### src/rtl/crc_pkg.sv
// -----------------------------------------------------------------------------
// crc_pkg
// Shared definitions for the serial CRC framer:
//   - state_t    : framer FSM state encoding
//   - CRC*_POLY  : common generator polynomials. The implicit x^CRC_W term is
//                  omitted.
//   - max_u      : helper used to size the shared data/CRC bit counter
// -----------------------------------------------------------------------------
package crc_pkg;

    typedef enum logic [1:0] {
        ST_IDLE = 2'd0,
        ST_DATA = 2'd1,
        ST_CRC  = 2'd2,
        ST_DONE = 2'd3
    } state_t;

    localparam logic [2:0]  CRC3_POLY        = 3'b011;
    localparam logic [7:0]  CRC8_POLY        = 8'h07;
    localparam logic [15:0] CRC16_CCITT_POLY = 16'h1021;

    function automatic int unsigned max_u(input int unsigned a, input int unsigned b);
        if (a > b) begin
            return a;
        end else begin
            return b;
        end
    endfunction

endpackage

### src/rtl/crc_lfsr.sv
// -----------------------------------------------------------------------------
// crc_lfsr
// MSB-first serial CRC shift register (Galois form).
//   GCLK     in   clock, rising edge
//   CLEAR    in   synchronous active-high reset, loads INIT
//   load     in   load INIT (frame start)
//   shift_en in   shift one position this cycle
//   feed_en  in   1: feedback = din ^ crc[MSB] (accumulate)
//                 0: plain shift with zero fill (unload remainder)
//   din      in   serial data bit
//   crc      out  current register contents
// -----------------------------------------------------------------------------
module crc_lfsr
    import crc_pkg::*;
#(
    parameter int                 CRC_W = 3,
    parameter logic [CRC_W-1:0]   POLY  = CRC3_POLY,
    parameter logic [CRC_W-1:0]   INIT  = {CRC_W{1'b0}}
) (
    input  logic             GCLK,
    input  logic             CLEAR,
    input  logic             load,
    input  logic             shift_en,
    input  logic             feed_en,
    input  logic             din,
    output logic [CRC_W-1:0] crc
);

    logic [CRC_W-1:0] r_crc;
    logic             w_fb;
    logic [CRC_W-1:0] w_crc_next;

    // Next-value computation for one shift step.
    always_comb begin
        w_fb       = feed_en & (din ^ r_crc[CRC_W-1]);
        w_crc_next = {r_crc[CRC_W-2:0], 1'b0} ^ (w_fb ? POLY : {CRC_W{1'b0}});
    end

    // CRC register: reset/load to INIT, otherwise shift when enabled.
    always_ff @(posedge GCLK) begin
        if (CLEAR) begin
            r_crc <= INIT;
        end else if (load) begin
            r_crc <= INIT;
        end else if (shift_en) begin
            r_crc <= w_crc_next;
        end else begin
            r_crc <= r_crc;
        end
    end

    assign crc = r_crc;

endmodule

### src/rtl/crc_serial_framer.sv
// -----------------------------------------------------------------------------
// crc_serial_framer
// Serial CRC generator with built-in framing. On Start (sampled in IDLE) it
// passes FRAME_LEN data bits straight through, then appends the CRC_W-bit
// remainder MSB-first. One DONE cycle follows each frame.
//
// Optional build macro CRC_CHECK_EN adds receive-side checking:
//   Check_Mode in  sampled with Start, held for the frame
//   Crc_Err    out set from (crc != 0) at the edge leaving DONE, held until the
//                  next accepted Start or CLEAR
//
// Ports:
//   GCLK       in   clock, rising edge
//   CLEAR      in   synchronous active-high reset (overrides everything)
//   Start      in   frame start request, only honoured in IDLE
//   Serial_In  in   data bit, one per cycle in DATA
//   Serial_Out out  link bit (combinational mux)
//   Out_Valid  out  high while Serial_Out carries a frame bit
//   Busy       out  high in DATA or CRC
//   Done       out  one-cycle pulse after the last CRC bit
// -----------------------------------------------------------------------------
module crc_serial_framer
    import crc_pkg::*;
#(
    parameter int               CRC_W     = 3,
    parameter logic [CRC_W-1:0] POLY      = CRC3_POLY,
    parameter int               FRAME_LEN = 8,
    parameter logic [CRC_W-1:0] INIT      = {CRC_W{1'b0}}
) (
    input  logic GCLK,
    input  logic CLEAR,
    input  logic Start,
    input  logic Serial_In,
`ifdef CRC_CHECK_EN
    input  logic Check_Mode,
    output logic Crc_Err,
`endif
    output logic Serial_Out,
    output logic Out_Valid,
    output logic Busy,
    output logic Done
);

    // One counter serves both phases, so it is sized for the longer of the two.
    localparam int unsigned CNT_MAX = max_u(FRAME_LEN, CRC_W);
    localparam int          CNT_W   = $clog2(CNT_MAX);
    localparam logic [CNT_W-1:0] DATA_LAST = CNT_W'(FRAME_LEN - 1);
    localparam logic [CNT_W-1:0] CRC_LAST  = CNT_W'(CRC_W - 1);

    state_t           r_state;
    state_t           w_next_state;
    logic [CNT_W-1:0] r_cnt;
    logic             w_load;
    logic             w_shift;
    logic             w_feed;
    logic             w_cnt_clr;
    logic             w_cnt_inc;
    logic             w_check_mode;
    logic [CRC_W-1:0] w_crc;

    crc_lfsr #(
        .CRC_W (CRC_W),
        .POLY  (POLY),
        .INIT  (INIT)
    ) u_lfsr (
        .GCLK     (GCLK),
        .CLEAR    (CLEAR),
        .load     (w_load),
        .shift_en (w_shift),
        .feed_en  (w_feed),
        .din      (Serial_In),
        .crc      (w_crc)
    );

`ifdef CRC_CHECK_EN
    logic r_check_mode;
    logic r_crc_err;

    // Check-mode latch and error flag; both cleared when a new frame starts.
    always_ff @(posedge GCLK) begin
        if (CLEAR) begin
            r_check_mode <= 1'b0;
            r_crc_err    <= 1'b0;
        end else if ((r_state == ST_IDLE) && Start) begin
            r_check_mode <= Check_Mode;
            r_crc_err    <= 1'b0;
        end else if (r_state == ST_DONE) begin
            r_check_mode <= r_check_mode;
            r_crc_err    <= (w_crc != {CRC_W{1'b0}});
        end else begin
            r_check_mode <= r_check_mode;
            r_crc_err    <= r_crc_err;
        end
    end

    assign w_check_mode = r_check_mode;
    assign Crc_Err      = r_crc_err;
`else
    // Generation-only build: only the MSB of the register is observed.
    logic w_unused_crc_low;
    assign w_check_mode     = 1'b0;
    assign w_unused_crc_low = ^w_crc[CRC_W-2:0];
`endif

    // FSM state register.
    always_ff @(posedge GCLK) begin
        if (CLEAR) begin
            r_state <= ST_IDLE;
        end else begin
            r_state <= w_next_state;
        end
    end

    // Bit counter: cleared at each phase boundary, so it never wraps.
    always_ff @(posedge GCLK) begin
        if (CLEAR) begin
            r_cnt <= {CNT_W{1'b0}};
        end else if (w_cnt_clr) begin
            r_cnt <= {CNT_W{1'b0}};
        end else if (w_cnt_inc) begin
            r_cnt <= r_cnt + CNT_W'(1);
        end else begin
            r_cnt <= r_cnt;
        end
    end

    // Next-state, LFSR control and output mux.
    always_comb begin
        w_next_state = r_state;
        w_load       = 1'b0;
        w_shift      = 1'b0;
        w_feed       = 1'b0;
        w_cnt_clr    = 1'b0;
        w_cnt_inc    = 1'b0;
        Serial_Out   = 1'b0;
        Out_Valid    = 1'b0;
        Busy         = 1'b0;
        Done         = 1'b0;
        case (r_state)
            ST_IDLE: begin
                if (Start) begin
                    w_next_state = ST_DATA;
                    w_load       = 1'b1;
                    w_cnt_clr    = 1'b1;
                end else begin
                    w_next_state = ST_IDLE;
                end
            end
            ST_DATA: begin
                Serial_Out = Serial_In;
                Out_Valid  = 1'b1;
                Busy       = 1'b1;
                w_shift    = 1'b1;
                w_feed     = 1'b1;
                if (r_cnt == DATA_LAST) begin
                    w_next_state = ST_CRC;
                    w_cnt_clr    = 1'b1;
                end else begin
                    w_cnt_inc    = 1'b1;
                end
            end
            ST_CRC: begin
                Out_Valid = 1'b1;
                Busy      = 1'b1;
                w_shift   = 1'b1;
                // Checking keeps folding received bits in so a clean frame
                // leaves a zero remainder; generation just unloads the register.
                w_feed    = w_check_mode;
                if (w_check_mode) begin
                    Serial_Out = Serial_In;
                end else begin
                    Serial_Out = w_crc[CRC_W-1];
                end
                if (r_cnt == CRC_LAST) begin
                    w_next_state = ST_DONE;
                    w_cnt_clr    = 1'b1;
                end else begin
                    w_cnt_inc    = 1'b1;
                end
            end
            ST_DONE: begin
                Done         = 1'b1;
                w_next_state = ST_IDLE;
            end
            default: begin
                w_next_state = ST_IDLE;
            end
        endcase
    end

endmodule

### config.mk
export PLATFORM = ihp-sg13g2
export DESIGN_NAME = crc_serial_framer
export DESIGN_NICKNAME = d
export VERILOG_FILES = /design/src/rtl/crc_pkg.sv /design/src/rtl/crc_lfsr.sv /design/src/rtl/crc_serial_framer.sv
export SDC_FILE = /design/constraint.sdc
export NUM_CORES = 1
export LEC_CHECK = 0
export ABC_AREA = 1
export BUFFER_PORTS_ARGS = -buffer_cell sg13g2_buf_1
export CAP_MARGIN = 30
export CELL_PAD_IN_SITES_DETAIL_PLACEMENT = 1
export CELL_PAD_IN_SITES_GLOBAL_PLACEMENT = 2
export CORE_AREA = 22 22 85 88
export DETAILED_ROUTE_END_ITERATION = 6
export DIE_AREA = 0 0 107 110
export PLACE_DENSITY_LB_ADDON = 0.1
export SETUP_SLACK_MARGIN = 0.15
export SLEW_MARGIN = 15
export SYNTH_ARGS = -nofsm -noshare
export SYNTH_HDL_FRONTEND = slang
export SYNTH_SLANG_ARGS = --single-unit
### constraint.sdc
create_clock -name GCLK -period 0.8 [get_ports GCLK]
set_input_delay 0.2 -clock GCLK [delete_from_list [all_inputs] [get_ports GCLK]]
set_output_delay 0.2 -clock GCLK [all_outputs]
set_load 0.01 [all_outputs]
-- Word level (Yosys, flattened, before mapping)
Index checks and enable logic that the tools add are counted.
- register bits after elaboration: 8
- input port bits: 4
- output and inout bits: 4
- word-level logic and storage cells: 36
- add/subtract/negate cells: 1
- equal/unequal tests: 7
- multiplexer cells: 17
- bitwise logic cells: 3
- reduce and logical (&&, ||, !) cells: 5
- operators by type and width (cell ; number):
    1-bit two-way mux ; 10
    2-bit case mux with 4 select lines ; 1
    2-bit two-way mux ; 3
    2-bit OR reduction ; 3
    2-bit equality test (second input constant) ; 2
    2-bit inequality test (second input constant) ; 2
    1-bit case mux with 2 select lines ; 2
    3-bit by 1-bit adder with 3-bit output (second input constant) ; 1
    3-bit by 2-bit equality test with 1-bit output (second input constant) ; 1
    3-bit equality test (second input constant) ; 1
    1-bit case mux with 3 select lines ; 1
    3-bit XOR ; 1
    2-bit by 1-bit equality test with 1-bit output (second input constant) ; 1
    2-bit logical NOT ; 1
    2-bit AND reduction ; 1
    1-bit bitwise AND ; 1
    1-bit XOR ; 1

-- Logic depth before layout (Yosys ltp)
Gate-level depths: netlist (run 1).
- word-level depth: 5
- gate-level depth with buffers: 8
- mapped depth without buffers: 8

-- By module
A second synthesis (run 1) with hierarchy kept.
- cell total of the unflattened synthesis: 73
- area, all modules: 950.7 µm²
- by module, submodules not included (module ; instances ; cells an instance ; area each (µm²) ; sequential area each (µm²)):
    crc_serial_framer ; 1 ; 49 ; 616.9 ; 244.9
    crc_lfsr ; 1 ; 24 ; 333.8 ; 147.0

-- Worst setup path after synthesis (run 1)
No wires, ideal clock.
- path kind: flip-flop to flip-flop
- from: register r_state[1]
- to: register u_lfsr.r_crc[1] (netlist: u_lfsr.crc[1])
- setup time: 118 ps
- arrival time: 620 ps
- data required time: 682 ps
- setup slack: 62 ps
- cell stages (with the launch flop): 9
- buffers on the path: 0
- period minus slack after synthesis: 738 ps
- path through: dfrbpq_1 -> inv_4 -> nor2_2 -> inv_2 -> nand2_2 -> nand2_2 -> nor2_2 -> nor2_1 -> nor2b_2
- elaborated cells between the ends (all ways): 11
- classes of those cells: eq/ne (2); mux (4); bitwise (2); reduce/logical (3)
- RTL lines (item ; RTL line ; text):
    start: declaration ; crc_serial_framer.sv:50 ; state_t r_state;
    start signal: assignment ; crc_serial_framer.sv:110 ; r_state <= w_next_state;
    2-bit equality test or 2-bit by 1-bit equality test with 1-bit output (tied branches) ; -- ;
    2-bit OR reduction (no source line) * ; -- ;
    1-bit two-way mux * ; -- ;
    net Busy ; crc_serial_framer.sv:40 ; output logic Busy,
    end signal: assignment ; crc_lfsr.sv:46 ; r_crc <= w_crc_next;
    end signal: assignment ; crc_lfsr.sv:48 ; r_crc <= r_crc;
    end: declaration ; crc_lfsr.sv:29 ; logic [CRC_W-1:0] r_crc;
The timed path passes the listed nets; every way through them passes the cells marked *.
A chain may end at the register's enable or synchronous reset.

-- Worst setup path in the final report (run 1)
- from: register r_state[1]
- to: output port Serial_Out
- longest elaborated chain between the ends: 2
- elaborated cells between the ends (all ways): 3
- classes of those cells: eq/ne (2); mux (1)
- RTL lines (item ; RTL line ; text):
    2-bit equality test or 2-bit by 1-bit equality test with 1-bit output (tied branches) ; crc_serial_framer.sv:139 ; case (r_state)
    1-bit case mux with 2 select lines * ; crc_serial_framer.sv:139 ;
    end: declaration ; crc_serial_framer.sv:38 ; output logic Serial_Out,
Mark *: on every way between the ends. The rest lies on a longest branch, timed or not.

==> out/qor.txt, run 1 <==
status: complete, but fails checks
failing checks: setup timing
CTS tree: built
initial antenna violation count: 0
die width: 107 um
clock share of power: 0.209
DR vias: 475
Tmin final: 0.895 ns
worst vdd ir: 1.96 mV
Post-Layout Cell Count: 103
post-synth top area cell: dfrbpq_1
hold crit path type: primary input to flip-flop
flop and latch count out of synthesis: 8
die area: 11800 um^2
crit start category: flip-flop
Starting Density: 0.226
TAP cells: 0
power per cell area: 697 nW/um^2
vias per cell: 4.61
synth top area cells: dfrbpq_1, nand2_1, nand2_2, a21oi_1, nand3_1
post-route clock skew: 0.000234 ns
CORE AREA: 4040 um^2
Logic pwr share: 0.150
DP Wirelength: 1.37 mm
pin count of the biggest net entering global routing: 6
gr usage total: 0.0228
DR WL/cell: 17.2 um
Mean Syn Cell Area: 14.0 um^2
total power: 0.000885 W
drt first pass iters: 2
Clock Latency Late Sink: 0.16 ns
Internal Power: 0.000713 W
clk sinks: 8
crit path DAT: 0.69 ns
Max Cap Viol: 0
Sw Ratio: 0.194
max-fanout violation count: 0
max-slew violations: 0
Layout area overhead: 39.2%
fraction of layout cells with a size suffix above 1: 0.330
Post-route DRC: 0
CP endpoint kind: output port
Final Hold Vio Count: 0
final-stage net count: 108
actual slew at the worst max-slew pin: 0.149 ns
YS warnings: 1
Syn Inst Count: 65
top_reg_cell synth: dfrbpq_1
global route overflow: 0
Clock Root Buffer: buf_2
die height: 110 um
global-route wire length before repair: 2.88 mm
Yosys cell types: 20
post-synthesis sequential area ratio: 0.429
count of buffers from port buffering: 7
I/O Pins: 8
RSZ-0062 raised after global routing: yes
P_sw: 0.000172 W
Leak Pwr: 166 nW
total wire length: 1.77 mm
ANT nets after route: 0
Critical Path RT: 0.60 ns
Max FO, Critical Path: 3
worst slack, placed: -0.00876 ns
final worst-path setup slack: -0.0949 ns
CTS buffer count: 3
# hold bufs at CTS: 0
htree depth: 1
Placed Cells: 85
area share of the leading cell type in the synthesized netlist: 0.429
number of global-route vias before repair: 490
Fmax: 1.12 GHz
Clock transition at path regs: 0.05 ns
Final Cycle Share: 1.12
post-synth design cell area: 913 um^2
Max Buffers Root-to-Sink: 2
start-to-end type of the worst setup path: flip-flop to output port
final setup violation count: 9
number of DRC markers in iteration 0: 31
max_slew headroom: 0.941
n_diodes: 0
Rows: 17
Placer Congestion: 0.453
Seq pwr share: 0.641
-- metrics by stage --
step	setup TNS [ns]	util	instance area [um^2]	hold slack, ns
2_1_floorplan	0	-	976	0.253
3_3_place_gp	-0.00402	0.264	1070	0.320
3_5_place_dp	-0.00876	0.264	1070	0.318
4_1_cts	-0.378	0.301	1220	0.251
5_1_grt	-1.16	0.314	1270	0.257
6_report	-0.528	0.314	1270	0.253
-- metal layers --
layer,up-vias,wire (um),global-route usage
Metal5,-,0,0
Metal1,278,-,-
Metal4,0,12,0
Metal2,195,1100,0.0645
Metal3,2,652,0.0306
-- registers in the layout, summed over array words and instances (netlist names) --
register    count
r_cnt           3
u_lfsr.crc      3
r_state         2
-- power groups by stage --
stage / registers [W] / clock network, W / logic (W)
6_report: 0.000567 / 0.000185 / 0.000133
5_1_grt: 0.000566 / 0.000216 / 0.000148
4_1_cts: 0.000566 / 0.000197 / 0.000122
3_5_place_dp: 0.000577 / 0 / 0.0000957
3_3_place_gp: 0.000576 / 0 / 0.0000972
2_1_floorplan: 0.000576 / 0 / 0.0000667
-- cell usage after synthesis, types with 2 or more instances --
library cell,n
a21oi_1,7
dfrbpq_1,8
inv_1,5
inv_2,2
inv_4,2
nand2_1,10
nand2_2,6
nand3_1,7
nor2_1,3
nor2_2,3
o21ai_1,2
xor2_1,2
-- repair_timing --
action,CTS,global route
pin swaps,5,2
setup buffers,12,2
setup endpoints to repair,12,12
gates resized for setup,8,6
-- final cells by class --
class                   count  area [um^2]
repair buffers             28          263
clock buffers               4         34.5
inverters                   9         63.5
tie cells                   8         58.1
multi-input cells          46          454
fillers                   325         2770
flip-flops and latches      8          397
-- worst paths after layout --
| path | slack (ns) | endpoint | depth (start not counted) | start |
|---|---|---|---|---|
| max | -0.09 | Serial_Out | 5 | r_state[1]$_SDFFE_PP0P_ |
| min | 0.25 | r_state[0]$_SDFFE_PP0P_ | 3 | CLEAR |
| max reg2reg | -0.07 | r_cnt[1]$_SDFFE_PP0P_ | 8 | r_state[1]$_SDFFE_PP0P_ |
| min reg2reg | 0.33 | u_lfsr.crc[0]$_SDFFE_PP0P_ | 2 | u_lfsr.crc[0]$_SDFFE_PP0P_ |
-- cells in the final DEF, fill, tap and decap left out --
master,instances
tiehi,8
nor2_1,1
buf_2,9
xnor2_1,1
a21oi_1,7
buf_8,3
nand3_1,7
nand2_2,7
nor3_2,1
inv_1,5
dfrbpq_2,3
nor2_2,5
o21ai_1,2
nor2b_1,1
buf_1,20
dfrbpq_1,5
nand2b_2,1
xor2_1,2
inv_2,2
nor2b_2,1
nand2b_1,1
inv_4,2
nand2_1,9
-- critical path, cell delays in order (launching register included) --
cell and delay (ns):
dfrbpq_2 0.21, inv_4 0.03, nor2_2 0.06, inv_2 0.05, o21ai_1 0.09, buf_2 0.10
-- cell families after synthesis --
family,count (synthesis),synth area share
other,1,0.00795
AOI/OAI and AO/OA,9,0.0895
and+or+nand+nor,34,0.348
DFF,8,0.429
buffers and inverters,10,0.0775
xor gates and xnor gates,3,0.0477
No activity file was read; power rests on OpenSTA's default activity.
==> run 2: changes to the inputs <==
--- a/config.mk
+++ b/config.mk
@@ -11,10 +11,12 @@
 export CELL_PAD_IN_SITES_DETAIL_PLACEMENT = 1
 export CELL_PAD_IN_SITES_GLOBAL_PLACEMENT = 2
 export CORE_AREA = 22 22 85 88
+export CTS_CLUSTER_DIAMETER = 200
 export DETAILED_ROUTE_END_ITERATION = 6
 export DIE_AREA = 0 0 107 110
 export PLACE_DENSITY_LB_ADDON = 0.1
 export SETUP_SLACK_MARGIN = 0.15
+export SKIP_LAST_GASP = 1
 export SLEW_MARGIN = 15
 export SYNTH_ARGS = -nofsm -noshare
 export SYNTH_HDL_FRONTEND = slang
==> run 2 against run 1 <==
Compared with the run above: the flow still finishes with violations (setup timing); fmax about the same; via count unchanged; clock-buffer cell count unchanged; largest cell class unchanged.
==> out/qor.txt, run 2 (synthesis gave the netlist of run 1 again) <==
Clock Root Buffer: buf_2 (unchanged)
clk sinks: 8 (unchanged)
number of global-route vias before repair: 490 (unchanged)
Post-route DRC: 0 (unchanged)
max-slew violations: 0 (unchanged)
Leak Pwr: 166 nW (about the same)
count of buffers from port buffering: 7 (unchanged)
die width: 107 um (unchanged)
failing checks: setup timing (unchanged)
final worst-path setup slack: -0.0950 ns (was -0.0949 ns)
CP delay by family, top: flip-flops (unchanged)
Starting Density: 0.226 (unchanged)
R2R depth: 8 (unchanged)
worst vdd ir: 1.96 mV (about the same)
max_slew headroom: 0.941 (unchanged)
fraction of layout cells with a size suffix above 1: 0.320 (was 0.330)
global-route wire length before repair: 2.88 mm (unchanged)
vias per cell: 4.61 (unchanged)
Post-DP Area: 1070 um^2 (unchanged)
htree depth: 1 (unchanged)
start-to-end type of the worst setup path: flip-flop to output port (unchanged)
Max Buffers Root-to-Sink: 2 (unchanged)
Fin Hold WS: 0.253 ns (about the same)
Layout area overhead: 38.8% (was 39.2%)
Final Hold Vio Count: 0 (unchanged)
final-stage net count: 108 (unchanged)
number of DRC markers in iteration 0: 31 (unchanged)
crit-path max cell delay: 0.21 ns (about the same)
Max Cap Viol: 0 (unchanged)
CTS buffer count: 3 (unchanged)
gr usage total: 0.0228 (unchanged)
Final Cycle Share: 1.12 (about the same)
Setup TNS: -0.528 ns (about the same)
Critical Path RT: 0.60 ns (about the same)
die area: 11800 um^2 (unchanged)
CP bufs+invs: 3 (unchanged)
Clock Latency Late Sink: 0.16 ns (about the same)
ANT nets after route: 0 (unchanged)
n_diodes: 0 (unchanged)
post-route clock skew: 0.000232 ns (was 0.000234 ns)
# hold bufs at CTS: 0 (unchanged)
hold crit path type: primary input to flip-flop (unchanged)
DP Wirelength: 1.37 mm (unchanged)
RSZ-0062 raised after global routing: yes (unchanged)
total power: 0.000884 W (was 0.000885 W)
die height: 110 um (unchanged)
Placer Congestion: 0.453 (unchanged)
design area: 1270 um^2 (about the same)
DR WL/cell: 17.1 um (was 17.2 um)
Clock transition at path regs: 0.05 ns (about the same)
commonest non-fill, non-tap cell in the layout: buf_1 (unchanged)
Tmin final: 0.895 ns (about the same)
max-fanout violation count: 0 (unchanged)
CORE AREA: 4040 um^2 (unchanged)
crit-path cells: inv_4 > nor2_2 > inv_2 > o21ai_1 > buf_2 (unchanged)
slowest CP cell: dfrbpq_2 (unchanged)
worst hold path cell count: 3 (unchanged)
global route overflow: 0 (unchanged)
TAP cells: 0 (unchanged)
actual slew at the worst max-slew pin: 0.149 ns (unchanged)
CP endpoint kind: output port (unchanged)
total wire length: 1.77 mm (about the same)
DR vias: 475 (unchanged)
CTS tree: built (unchanged)
crit path DAT: 0.69 ns (about the same)
status: complete, but fails checks (unchanged)
crit start category: flip-flop (unchanged)
I/O Pins: 8 (unchanged)
number of cells on the critical path: 5 (unchanged)
power per cell area: 698 nW/um^2 (was 697 nW/um^2)
pin count of the biggest net entering global routing: 6 (unchanged)
final setup violation count: 9 (unchanged)
drt first pass iters: 2 (unchanged)
Max FO, Critical Path: 3 (unchanged)
Fmax: 1.12 GHz (about the same)
most frequent cells in the layout: buf_1, nand2_1, buf_2, tiehi (unchanged)
Rows: 17 (unchanged)
initial antenna violation count: 0 (unchanged)
run 2: changes by cell type in the layout (fill, tap and decap cells not counted):
cell / previous run / this run
nand2_1: 9 / 10
nand2_2: 7 / 6
run 2: tightest hold or removal path: stages:
cell	delay (ns)
buf_1	0.07
buf_1	0.08
a21oi_1	0.03
run 2: final cells by class:
type,instances,area [um^2]
Fill cell,325,2770
Multi-Input combinational cell,46,450
Sequential cell,8,397
Timing Repair Buffer,28,263
Inverter,9,63.5
Tie cell,8,58.1
Clock buffer,4,34.5
run 2: final timing paths:
kind	endpoint	from	slack, ns
min reg2reg	u_lfsr.crc[0]$_SDFFE_PP0P_	u_lfsr.crc[0]$_SDFFE_PP0P_	0.33
max reg2reg	r_cnt[1]$_SDFFE_PP0P_	r_state[1]$_SDFFE_PP0P_	-0.07
min	r_state[0]$_SDFFE_PP0P_	CLEAR	0.25
max	Serial_Out	r_state[1]$_SDFFE_PP0P_	-0.09
run 2: through the flow:
| stage | utilization | setup WS [ns] | std cells |
|---|---|---|---|
| 2_1_floorplan | - | 0.0870 | 72 |
| 6_report | 0.313 | -0.0950 | 103 |
| 3_3_place_gp | 0.264 | -0.00402 | 85 |
| 5_1_grt | 0.313 | -0.162 | 103 |
| 4_1_cts | 0.301 | -0.100 | 101 |
| 3_5_place_dp | 0.264 | -0.00876 | 85 |
run 2: what timing repair did:
| item | 4_1_cts | 5_1_grt |
|---|---|---|
| resized for setup | 8 | 5 |
| pin swaps | 5 | 2 |
| setup buffers | 12 | 2 |
| endpoints found under the hold margin | 0 | 0 |
| setup endpoints to repair | 12 | 12 |
run 2: report_power, final:
group	internal [W]	switching, W	total (W)
sequential	0.000559	0.00000761	0.000567
clock	0.0000883	0.0000965	0.000185
combinational	0.0000652	0.0000669	0.000132
run 2: routing by layer:
layer	global-route usage	wire length (um)
Metal4	0	12
Metal2	0.0645	1100
Metal3	0.0306	652
Metal5	0	0
